### config.mk
export PLATFORM = asap7
export DESIGN_NAME = bist_sequencer
export DESIGN_NICKNAME = d
export VERILOG_FILES = /design/src/rtl/bist_pkg.sv /design/src/rtl/bist_lfsr6.sv /design/src/rtl/bist_sequencer.sv
export SDC_FILE = /design/constraint.sdc
export NUM_CORES = 1
export LEC_CHECK = 0
export BUFFER_PORTS_ARGS = -buffer_cell BUFx4_ASAP7_75t_R
export CORE_UTILIZATION = 45
export CORNER = TC
export DETAILED_ROUTE_END_ITERATION = 16
export GPL_TIMING_DRIVEN = 0
export PLACE_DENSITY = 0.76
export SLEW_MARGIN = 20
export SYNTH_ARGS = -nofsm -noshare
export SYNTH_HDL_FRONTEND = slang
export SYNTH_HIERARCHICAL = 1
export SYNTH_MINIMUM_KEEP_SIZE = 0
export SYNTH_SLANG_ARGS = --single-unit
export TNS_END_PERCENT = 50
### constraint.sdc
# times in ps, capacitances in fF
create_clock -name clk -period 323 [get_ports clk]
set_clock_uncertainty 10 [all_clocks]
set_input_delay 48.45 -clock clk [delete_from_list [all_inputs] [get_ports clk]]
set_output_delay 48.45 -clock clk [all_outputs]
set_load 2 [all_outputs]
### src/rtl/bist_pkg.sv
// Shared types and constants for the 6:3 counter BIST sequencer.
// Holds the FSM encoding, LFSR taps and the signature compaction step.
package bist_pkg;

  localparam int SIG_W = 3;
  localparam int TPG_W = 6;

  // x^6 + x^5 + 1: feedback is lfsr[5] ^ lfsr[4]
  localparam logic [TPG_W-1:0] LFSR6_TAPS = 6'b110000;

  typedef enum logic [2:0] {
    ST_IDLE    = 3'd0,
    ST_LOAD    = 3'd1,
    ST_RUN     = 3'd2,
    ST_COMPARE = 3'd3,
    ST_DONE    = 3'd4
  } bist_state_t;

  // One compaction step of the 3-bit signature with response m.
  function automatic logic [SIG_W-1:0] sig_next(input logic [SIG_W-1:0] s,
                                                input logic [SIG_W-1:0] m);
    logic [SIG_W-1:0] r;
    r[2] = m[2] ^ s[1];
    r[1] = m[1] ^ s[0] ^ s[2];
    r[0] = m[0] ^ s[2];
    return r;
  endfunction

endpackage

### src/rtl/bist_lfsr6.sv
// 6-bit maximal-length Fibonacci LFSR used as the BIST pattern generator.
// load has priority over en; reset clears to zero so LOAD must seed it.
module bist_lfsr6
  import bist_pkg::*;
#(
  parameter logic [TPG_W-1:0] SEED = 6'h01
) (
  input  logic             clk,
  input  logic             reset,
  input  logic             load,
  input  logic             en,
  output logic [TPG_W-1:0] q
);

  logic [TPG_W-1:0] lfsr_q, lfsr_d;

  always_comb begin
    lfsr_d = lfsr_q;
    if (load) begin
      lfsr_d = SEED;
    end else if (en) begin
      lfsr_d = {lfsr_q[TPG_W-2:0], ^(lfsr_q & LFSR6_TAPS)};
    end
  end

  always_ff @(posedge clk or posedge reset) begin
    if (reset) begin
      lfsr_q <= '0;
    end else begin
      lfsr_q <= lfsr_d;
    end
  end

  assign q = lfsr_q;

endmodule

### src/rtl/bist_sequencer.sv
// BIST sequencer: drives the 6:3 counter from an LFSR for NUM_PATTERNS cycles,
// compacts its responses into a 3-bit signature and compares it to GOLDEN_SIG.
module bist_sequencer
  import bist_pkg::*;
#(
  parameter int               NUM_PATTERNS = 63,
  parameter logic [TPG_W-1:0] LFSR_SEED    = 6'h01,
  parameter logic [SIG_W-1:0] GOLDEN_SIG   = 3'b000
) (
  input  logic             clk,
  input  logic             reset,
  input  logic             start,
  input  logic             abort,
  input  logic [SIG_W-1:0] cut_in,
  output logic [TPG_W-1:0] tpg_out,
  output logic             test_mode,
  output logic             busy,
  output logic             done,
  output logic             pass,
  output logic [SIG_W-1:0] sig
);

  localparam int               CNT_W    = $clog2(NUM_PATTERNS + 1);
  localparam logic [CNT_W-1:0] LAST_CNT = CNT_W'(NUM_PATTERNS - 1);

  bist_state_t      state_q, state_d;
  logic [CNT_W-1:0] cnt_q, cnt_d;
  logic [SIG_W-1:0] sig_q, sig_d;
  logic             pass_q, pass_d;
  logic             lfsr_load, lfsr_en;

  bist_lfsr6 #(.SEED(LFSR_SEED)) u_lfsr (
    .clk   (clk),
    .reset (reset),
    .load  (lfsr_load),
    .en    (lfsr_en),
    .q     (tpg_out)
  );

  // An abort wins over any work in the busy states, so nothing is captured
  // or advanced on the aborting edge.
  always_comb begin
    state_d   = state_q;
    cnt_d     = cnt_q;
    sig_d     = sig_q;
    pass_d    = pass_q;
    lfsr_load = 1'b0;
    lfsr_en   = 1'b0;
    case (state_q)
      ST_IDLE, ST_DONE: begin
        if (start) begin
          state_d = ST_LOAD;
          pass_d  = 1'b0;
        end
      end
      ST_LOAD: begin
        pass_d = 1'b0;
        if (abort) begin
          state_d = ST_IDLE;
        end else begin
          state_d   = ST_RUN;
          lfsr_load = 1'b1;
          sig_d     = '0;
          cnt_d     = '0;
        end
      end
      ST_RUN: begin
        if (abort) begin
          state_d = ST_IDLE;
          pass_d  = 1'b0;
        end else begin
          lfsr_en = 1'b1;
          sig_d   = sig_next(sig_q, cut_in);
          cnt_d   = cnt_q + CNT_W'(1);
          if (cnt_q == LAST_CNT) begin
            state_d = ST_COMPARE;
          end
        end
      end
      ST_COMPARE: begin
        if (abort) begin
          state_d = ST_IDLE;
          pass_d  = 1'b0;
        end else begin
          state_d = ST_DONE;
          pass_d  = (sig_q == GOLDEN_SIG);
        end
      end
      default: begin
        state_d = ST_IDLE;
      end
    endcase
  end

  always_ff @(posedge clk or posedge reset) begin
    if (reset) begin
      state_q <= ST_IDLE;
      cnt_q   <= '0;
      sig_q   <= '0;
      pass_q  <= 1'b0;
    end else begin
      state_q <= state_d;
      cnt_q   <= cnt_d;
      sig_q   <= sig_d;
      pass_q  <= pass_d;
    end
  end

  assign test_mode = (state_q == ST_RUN);
  assign busy      = (state_q == ST_LOAD) || (state_q == ST_RUN) || (state_q == ST_COMPARE);
  assign done      = (state_q == ST_DONE);
  assign pass      = pass_q;
  assign sig       = sig_q;

endmodule

==> results.py, run 1 <==
metrics = {
    "synthesis": {
        "yosys.area.top_type_share_pct": 47.50,
        "synth_area_leader_cell": "DFFASRHQNx1",
        "synth_most_common_cell": "DFFASRHQNx1",
        "yosysWarnings": 33,
        "synth_cell_type_count": 26,
        "syn_area_um2": 15.16,
        "synthFlopType": "DFFASRHQNx1",
        "ys_ff_latch": 19,
        "synth_cells": 105,
        "synth_xor_area_share_pct": 7.500,
        "synth_comb_area_leader": "simple AND/OR/NAND/NOR gates",
        "synth-seq-area-share_pct": 47.50,
        "synthAdderAreaFrac_pct": 0,
        "syn_avg_cell_area_um2": 0.1444,
        "synth.top_cells.by_count": "19 x DFFASRHQNx1, 16 x INVx1, 11 x NAND2x1",
        "synthArstFlopShare_pct": 100.0,
        "ys_top_cells_by_area": "DFFASRHQNx1 48%, NAND2x1 6.3%, AND3x1 4.6%",
        "synthSimpleGateAreaFrac_pct": 21.35,
        "synth_compound_area_share_pct": 13.85,
    },
    "worst_setup_path": {
        "worst-endpoint-arrival_ps": 236,
        "critPathKind": "reg2out",
        "cp.required_ps": 265,
        "crit-reg2reg-launch": "state_q[1]$_DFFE_PP0P_",
        "worstSetupStartpointType": "flip-flop",
        "r2r-end": "u_lfsr/q[0]$_DFFE_PP0P_",
        "crit_start": "state_q[0]$_DFFE_PP0P_",
        "r2r_slack_ps": 40,
        "crit_path_end": "busy",
        "endpoint_kind": "output port",
        "crit_fanout": 7,
        "r2r_cells": 7,
    },
    "power": {
        "p_total_uw": 315.0,
        "ir_drop_mv": 8.198,
        "powerDensity_nw_per_um2": 16270,
        "leakage_nw": 14.14,
    },
    "detailed_routing": {
        "wl_per_cell_um": 1.316,
        "antenna_left": 0,
        "drt_iter0_markers": 18,
        "num_vias": 1045,
        "route.detailed.drc": 0,
        "drt_pass1_iterations": 2,
        "routed_wl_um": 246,
        "avgViaCountPerCell": 5.588,
    },
    "placement": {
        "port_buffers": 19,
        "hpwl_um": 191.1,
        "dp.cells": 183,
        "globalplace.congestion": 0.4751,
        "dp_slack_ps": 47.01,
    },
    "clock_network": {
        "holdBufCountCts": 0,
        "root_buffer": "BUFx2",
        "clock_latency_ps": 46,
        "htreeDepth": 1,
        "clk_path_buf_depth": 2,
        "cts.clk_slew.worst_paths_ps": 32,
        "cts_setup_buffers": 0,
        "cts_tree": "done",
        "cts.sinks": 19,
        "cts_resized": 0,
        "cts_buffers": 3,
    },
    "global_routing": {
        "grt.overflow.total": 0,
        "grt_use_total_pct": 5.624,
        "grt_pass1_wl_um": 429,
        "grt_start_max_net_pins": 14,
        "first_global_vias": 1019,
    },
    "die": {
        "top_level_ports": 20,
        "die_area_um2": 60.90,
        "die_w_um": 7.804,
        "core_area_um2": 32.76,
        "start_util_pct": 46.28,
        "chipHeight_um": 7.804,
        "rows": 21,
    },
    "finish": {
        "layout.nets": 153,
        "final_util_pct": 59.10,
        "area_growth_pct": 27.69,
        "n_antenna_cell": 0,
        "drive_above_1_share_pct": 32.41,
        "fin_cells": 187,
    },
    "hold_path": {
        "hp-class": "in2async",
    },
    "sta": {
        "fin_crit_sh_pct": 91.03,
        "rsz0062_at_grt": "false",
        "fin_setup_tns_ps": 0,
        "setup_viol": 0,
        "hold_violations": 0,
        "layout_min_cycle_time_ps": 294.0,
        "fmax_ghz": 3.401,
        "worstMarginPinSlew_ps": 112.2,
        "slew_headroom_pct": 64.93,
        "slew_violations": 0,
        "setup_ws_ps": 28.98,
    },
    "job": {
        "max_cap_viol_count": 0,
    },
    "run_status": {
        "outcome": "finished, final reports clean",
    },
}
[final cells by class]
cell class              instances  area (um^2)
well taps                      42        1.225
flip-flops and latches         19        7.203
clock buffers                   4       0.2916
inverters                      20        1.021
fillers                       180        13.40
repair buffers                 19        1.939
plain buffers                   3       0.3791
multi-input cells              61        6.474
tie cells                      19       0.8311
[registers in the layout, summed over array words and instances, names as in the netlist]
signal	count
cnt_q	6
sig	3
u_lfsr/q	6
state_q	3
pass	1
[cell families (layout without fill, tap and decap cells)]
family                    count (synthesis)  in the layout
AOI/OAI and AO/OA                        19             19
other                                     2             19
buffers and inverters                    23             46
and+or+nand+nor                          35             35
DFF                                      19             19
xor gates and xnor gates                  7              7
[placed cells by master, fill, tap and decap left out]
| cell | count |
|---|---|
| BUFx6f | 2 |
| NOR2x1 | 1 |
| AND2x2 | 1 |
| OAI21x1 | 4 |
| INVx8 | 1 |
| INVx2 | 3 |
| AND3x1 | 8 |
| BUFx2 | 4 |
| BUFx4 | 19 |
| OA21x2 | 2 |
| NAND2x1 | 11 |
| XNOR2x1 | 1 |
| AO21x1 | 4 |
| OR2x2 | 1 |
| OR3x1 | 6 |
| XNOR2x2 | 4 |
| XOR2x2 | 2 |
| OAI22x1 | 1 |
| OR5x1 | 2 |
| TIEHIx1 | 19 |
| INVx1 | 16 |
| OR4x1 | 4 |
| AOI21x1 | 1 |
| AO32x1 | 1 |
| BUFx3 | 1 |
| AND2x4 | 1 |
| DFFASRHQNx1 | 19 |
| OA211x2 | 6 |
[how the worst min path moves through the flow]
stage | from | end | cells after the start
2_1_floorplan | reset | u_lfsr/q[0]$_DFFE_PP0P_ | 1
3_3_place_gp | pass$_DFFE_PP0P_ | pass$_DFFE_PP0P_ | 1
3_5_place_dp | pass$_DFFE_PP0P_ | pass$_DFFE_PP0P_ | 1
4_1_cts | reset | u_lfsr/q[1]$_DFFE_PP0P_ | 2
5_1_grt | reset | u_lfsr/q[3]$_DFFE_PP0P_ | 2
6_report | reset | u_lfsr/q[2]$_DFFE_PP0P_ | 2
[metal layers]
layer	global-route usage, %	wire length [um]	part of all wire, %	vias up
M3	10.49	120	49	44
M1	-	-	-	405
M4	1.806	19	7.7	16
M6	0	0	0	0
M5	3.170	15	6.1	0
M2	12.48	91	37	580
M7	0	0	0	-
[where the power goes]
| group | internal (mW) | total (mW) | switching, mW |
|---|---|---|---|
| logic | 0.0892 | 0.162 | 0.0728 |
| registers | 0.0905 | 0.120 | 0.0291 |
| clock network | 0.0127 | 0.0333 | 0.0207 |
[critical path, cell delays in order, from the launching register on]
cell,delay (ps)
DFFASRHQNx1,92
NAND2x1,44
AND2x2,29
BUFx4,24
[stage by stage]
step	hold slack, ps	area [um^2]
global route	1.170	19.36
finish	3.703	19.36
floorplan	30.00	15.91
CTS	3.291	19.36
detailed placement	47.21	19.07
global placement	46.43	19.07
No activity file was read; power rests on OpenSTA's default activity.
==> run 2, diff against run 1 <==
HOLD_SLACK_MARGIN = 12.0   (was default)
==> results.py, run 2 (synthesized netlist as in run 1, its figures left out) <==
metrics = {
    "worst_setup_path": {
        "crit_fanout": 7,
        "endpoint_kind": "output port",
        "cp.required_ps": 265,
        "worst-endpoint-arrival_ps": 236,
        "worstSetupStartpointType": "flip-flop",
        "r2r-end": "u_lfsr/q[0]$_DFFE_PP0P_",
        "critPathKind": "reg2out",
        "crit-reg2reg-launch": "state_q[1]$_DFFE_PP0P_",
        "r2r_cells": 7,
        "r2r_slack_ps": 40,
    },
    "clock_network": {
        "cts_resized": 0,
        "clk_path_buf_depth": 2,
        "root_buffer": "BUFx2",
        "cts.sinks": 19,
        "cts_buffers": 3,
        "clock_latency_ps": 46,
        "cts_tree": "done",
        "holdBufCountCts": 1,
        "cts_setup_buffers": 0,
        "cts.clk_slew.worst_paths_ps": 32,
        "htreeDepth": 1,
    },
    "sta": {
        "holdWs_ps": 16.52,
        "slew_headroom_pct": 64.93,
        "fin_setup_tns_ps": 0,
        "fin_crit_sh_pct": 91.03,
        "setup_ws_ps": 28.97,
        "hold_violations": 0,
        "slew_violations": 0,
        "fmax_ghz": 3.401,
        "worstMarginPinSlew_ps": 112.2,
        "rsz0062_at_grt": "false",
        "setup_viol": 0,
        "layout_min_cycle_time_ps": 294.0,
    },
    "finish": {
        "n_antenna_cell": 0,
        "stdcell_area_um2": 19.44,
        "layout.nets": 154,
        "mostFrequentLayoutCells": "19 x DFFASRHQNx1, 19 x TIEHIx1, 19 x BUFx4",
        "final_util_pct": 59.32,
        "area_growth_pct": 28.17,
        "fin_cells": 188,
        "drive_above_1_share_pct": 32.88,
    },
    "global_routing": {
        "first_global_vias": 1023,
        "grt_use_total_pct": 5.649,
        "grt_pass1_wl_um": 432,
        "grt.overflow.total": 0,
        "grt_start_max_net_pins": 14,
    },
    "detailed_routing": {
        "antenna_left": 0,
        "wl_per_cell_um": 1.314,
        "drt_iter0_markers": 13,
        "drt_pass1_iterations": 2,
        "routed_wl_um": 247,
        "num_vias": 1049,
        "route.detailed.drc": 0,
        "avgViaCountPerCell": 5.580,
    },
    "placement": {
        "placed_cell_area_um2": 19.07,
        "dp.cells": 183,
        "globalplace.congestion": 0.4751,
        "hpwl_um": 191.1,
        "dp_slack_ps": 47.01,
        "port_buffers": 19,
    },
    "die": {
        "rows": 21,
        "chipHeight_um": 7.804,
        "core_area_um2": 32.76,
        "start_util_pct": 46.28,
        "die_w_um": 7.804,
        "top_level_ports": 20,
        "die_area_um2": 60.90,
    },
    "power": {
        "p_int_uw": 192.6,
        "leakage_nw": 14.21,
        "seqPwrFrac_pct": 37.9,
        "powerDensity_nw_per_um2": 16220,
        "swShare_pct": 38.89,
        "p_switching_uw": 122.6,
        "pwr-share-comb_pct": 51.5,
        "pwr-share-clk_pct": 10.6,
        "ir_drop_mv": 8.203,
        "p_total_uw": 315.2,
    },
    "job": {
        "max_cap_viol_count": 0,
    },
    "run_status": {
        "outcome": "finished, final reports clean",
    },
    "hold_path": {
        "hold-path-cell-count": 3,
        "hold_end": "state_q[2]$_DFFE_PP0P_",
        "min-delay-start": "start",
        "hp-class": "in2reg",
    },
}
run 2: cell types whose count changed in the layout (fill, tap and decap cells not counted):
| cell | delta |
|---|---|
| BUFx2 | +1 |
run 2: cell type report:
class | instances | area (um^2)
plain buffers | 3 | 0.3791
clock buffers | 4 | 0.2916
fillers | 178 | 13.33
inverters | 20 | 1.021
multi-input cells | 61 | 6.474
flip-flops and latches | 19 | 7.203
well taps | 42 | 1.225
tie cells | 19 | 0.8311
repair buffers | 20 | 2.012
run 2: routing by layer:
layer	vias to the layer above	GRT usage, %	wire (um)
M2	580	12.55	91
M5	0	3.170	15
M3	46	10.60	121
M1	407	-	-
M7	-	0	0
M4	16	1.736	19
M6	0	0	0
run 2: critical path, cell delays in order, from the launching register on:
cell         delay, ps
DFFASRHQNx1         92
NAND2x1             44
AND2x2              29
BUFx4               24
run 2: worst max-delay path by stage:
stage                                    to  slack, ps                    from
floorplan           u_lfsr/q[0]$_DFFE_PP0P_         67  state_q[1]$_DFFE_PP0P_
global placement    u_lfsr/q[0]$_DFFE_PP0P_         53  state_q[1]$_DFFE_PP0P_
detailed placement  u_lfsr/q[0]$_DFFE_PP0P_         47  state_q[1]$_DFFE_PP0P_
CTS                                    busy         28  state_q[0]$_DFFE_PP0P_
global route                           busy         19  state_q[0]$_DFFE_PP0P_
finish                                 busy         29  state_q[0]$_DFFE_PP0P_
run 2: power groups by stage:
stage / combinational [mW] / sequential [mW] / clock, mW
after floorplan: 0.122 / 0.118 / 0
final: 0.162 / 0.120 / 0.0333
after global routing: 0.170 / 0.122 / 0.0365
after detailed placement: 0.163 / 0.121 / 0
after global placement: 0.161 / 0.121 / 0
after CTS: 0.163 / 0.120 / 0.0340
==> run 3, diff against run 2 <==
ABC_AREA = 1   (was default)
PLACE_DENSITY = 0.75   (was 0.76)
==> results.py, run 3 <==
metrics = {
    "detailed_routing": {
        "avgViaCountPerCell": 5.176,
        "dr.max_layer_used": "M5",
        "wl_per_cell_um": 1.324,
        "drt_iter0_markers": 33,
        "num_vias": 1118,
        "route.detailed.drc": 0,
        "wl_m2_um": 103,
        "dr_wl_m3_um": 152,
        "antenna_left": 0,
        "drt_pass1_iterations": 2,
        "wl_m4_um": 16,
        "routed_wl_um": 286,
    },
    "clock_network": {
        "clock_latency_ps": 45,
        "cts.clk_slew.worst_paths_ps": 32,
        "htreeDepth": 1,
        "cts_setup_buffers": 0,
        "clk_path_buf_depth": 2,
        "cts_tree": "done",
        "root_buffer": "BUFx2",
        "cts.sinks": 19,
        "cts_buffers": 3,
    },
    "synthesis": {
        "syn_avg_cell_area_um2": 0.1407,
        "synth_compound_area_share_pct": 15.58,
        "synth_area_leader_cell": "DFFASRHQNx1",
        "yosysWarnings": 33,
        "yosys.area.top_type_share_pct": 39.68,
        "synth_comb_area_leader": "simple AND/OR/NAND/NOR gates",
        "synthFlopType": "DFFASRHQNx1",
        "synth_most_common_cell": "INVx1",
        "synth-seq-area-share_pct": 39.68,
        "synth.top_cells.by_count": "21 x INVx1, 19 x DFFASRHQNx1, 17 x NOR2x1",
        "synthSimpleGateAreaFrac_pct": 29.24,
        "synth_cell_type_count": 24,
        "syn_area_um2": 18.15,
        "ys_ff_latch": 19,
        "synthAdderAreaFrac_pct": 0,
        "synth_xor_area_share_pct": 5.301,
        "synthArstFlopShare_pct": 100.0,
        "synth_cells": 129,
        "ys_top_cells_by_area": "DFFASRHQNx1 40%, NOR2x1 8.2%, OAI21x1 7.1%",
    },
    "sta": {
        "setup_viol": 0,
        "worstMarginPinSlew_ps": 111.3,
        "fin_setup_tns_ps": 0,
        "fin_crit_sh_pct": 94.17,
        "layout_min_cycle_time_ps": 304.2,
        "slew_headroom_pct": 65.22,
        "fmax_ghz": 3.288,
        "slew_violations": 0,
        "hold_violations": 0,
        "rsz0062_at_grt": "false",
    },
    "global_routing": {
        "grt.overflow.total": 0,
        "first_global_vias": 1167,
        "grt_pass1_wl_um": 495,
        "grt_use_total_pct": 5.604,
        "grt_start_max_net_pins": 14,
    },
    "worst_setup_path": {
        "cpLargestDelayFamily": "flip-flops",
        "critPathKind": "reg2out",
        "r2r_slack_ps": 42,
        "cp.depth": 3,
        "cp.required_ps": 265,
        "crit-reg2reg-launch": "state_q[0]$_DFFE_PP0P_",
        "cpPeakStageDelay_ps": 95,
        "crit_start": "state_q[0]$_DFFE_PP0P_",
        "critical_path_buf_inv_count": 1,
        "r2r_cells": 5,
        "r2r-end": "u_lfsr/q[1]$_DFFE_PP0P_",
        "worst-endpoint-arrival_ps": 246,
        "crit_fanout": 5,
        "worstSetupStartpointType": "flip-flop",
        "cpMaxStageDelayCell": "DFFASRHQNx1",
        "crit_path_cell_trace": "NAND2x1, AND2x2, BUFx4",
        "endpoint_kind": "output port",
    },
    "placement": {
        "dp.cells": 211,
        "hpwl_um": 239.8,
        "port_buffers": 19,
        "globalplace.congestion": 0.4900,
    },
    "finish": {
        "layout.nets": 178,
        "multi_input_area_um2": 9.098,
        "mostFrequentLayoutCells": "21 x INVx1, 19 x DFFASRHQNx1, 19 x TIEHIx1, 19 x BUFx4, 17 x NOR2x1",
        "final_common_cell": "INVx1",
        "drive_above_1_share_pct": 29.41,
        "area_growth_pct": 24.18,
        "n_antenna_cell": 0,
        "fin_cells": 216,
        "seq_area_um2": 7.203,
        "nFillCells": 219,
    },
    "die": {
        "die_w_um": 8.351,
        "chipHeight_um": 8.351,
        "start_util_pct": 46.26,
        "die_area_um2": 69.74,
        "core_area_um2": 39.23,
        "top_level_ports": 20,
        "rows": 23,
    },
    "run_status": {
        "outcome": "finished, final reports clean",
    },
    "power": {
        "powerDensity_nw_per_um2": 17540,
        "leakage_nw": 16.57,
        "ir_drop_mv": 4.568,
    },
    "job": {
        "max_cap_viol_count": 0,
    },
    "hold_path": {
        "hp-class": "in2async",
    },
}
## run 3: changes by cell type in the layout (fill, tap and decap cells not counted), sizes merged, moves of 5 or more
| cell | change |
|---|---|
| AND2 | +5 |
| NAND2 | +6 |
| NOR2 | +17 |
| OAI21 | +7 |
| OR3 | -6 |
| AOI21 | +9 |
| AND3 | -5 |
| OA211 | -6 |
## run 3: metrics by stage
step | cell area [um^2] | hold WS, ps | power [mW] | utilization, % | setup slack [ps]
after floorplan | 18.90 | 30.00 | 0.3123 | - | 59.08
after global placement | 22.18 | 52.10 | 0.3608 | 56.52 | 43.78
after detailed placement | 22.18 | 53.84 | 0.3657 | 56.52 | 42.42
after CTS | 22.54 | 19.98 | 0.3991 | 57.45 | 17.29
after global routing | 22.54 | 20.73 | 0.4110 | 57.45 | 9.252
final | 22.54 | 20.26 | 0.3953 | 57.45 | 18.83
## run 3: worst max-delay path by stage
stage	end	slack [ps]
after global routing	busy	9
after detailed placement	u_lfsr/q[5]$_DFFE_PP0P_	42
final	busy	19
after CTS	busy	17
after floorplan	u_lfsr/q[1]$_DFFE_PP0P_	59
after global placement	u_lfsr/q[1]$_DFFE_PP0P_	44
## run 3: cell families after synthesis
group	after synthesis
simple gates	51
other cells	2
xor+xnor	6
compound gates	24
buf+inv	27
flops	19
## run 3: layer usage
metal	up-vias	track usage, %
M1	453	-
M2	602	11.75
M3	44	11.95
M4	19	1.512
M5	0	2.033
M6	0	0
M7	-	0
## run 3: layout make-up
class	count	share of cell area, %
Timing Repair Buffer	20	8.926
Buffer	5	3.428
Tie cell	19	3.687
Clock buffer	4	1.294
Sequential cell	19	31.95
Inverter	22	4.398
Tap cell	46	5.951
Multi-Input combinational cell	81	40.36
## run 3: worst min-delay path, stage by stage
cell and delay, ps:
BUFx2 15, BUFx4 24, INVx1 24
## run 3: what timing repair did
item | in CTS | in global routing
endpoints found under the hold margin | 6 | 0
hold buffers | 1 | 0
resized for setup | 0 | 0
endpoints found under the setup margin | 0 | 0
## run 3: where the power goes
group	leakage, nW	switching [mW]	total [mW]	internal, mW
clock network	0.273	0.0211	0.0337	0.0127
registers	2.92	0.0327	0.125	0.0918
logic	13.4	0.120	0.237	0.117
total	16.6	0.174	0.395	0.222
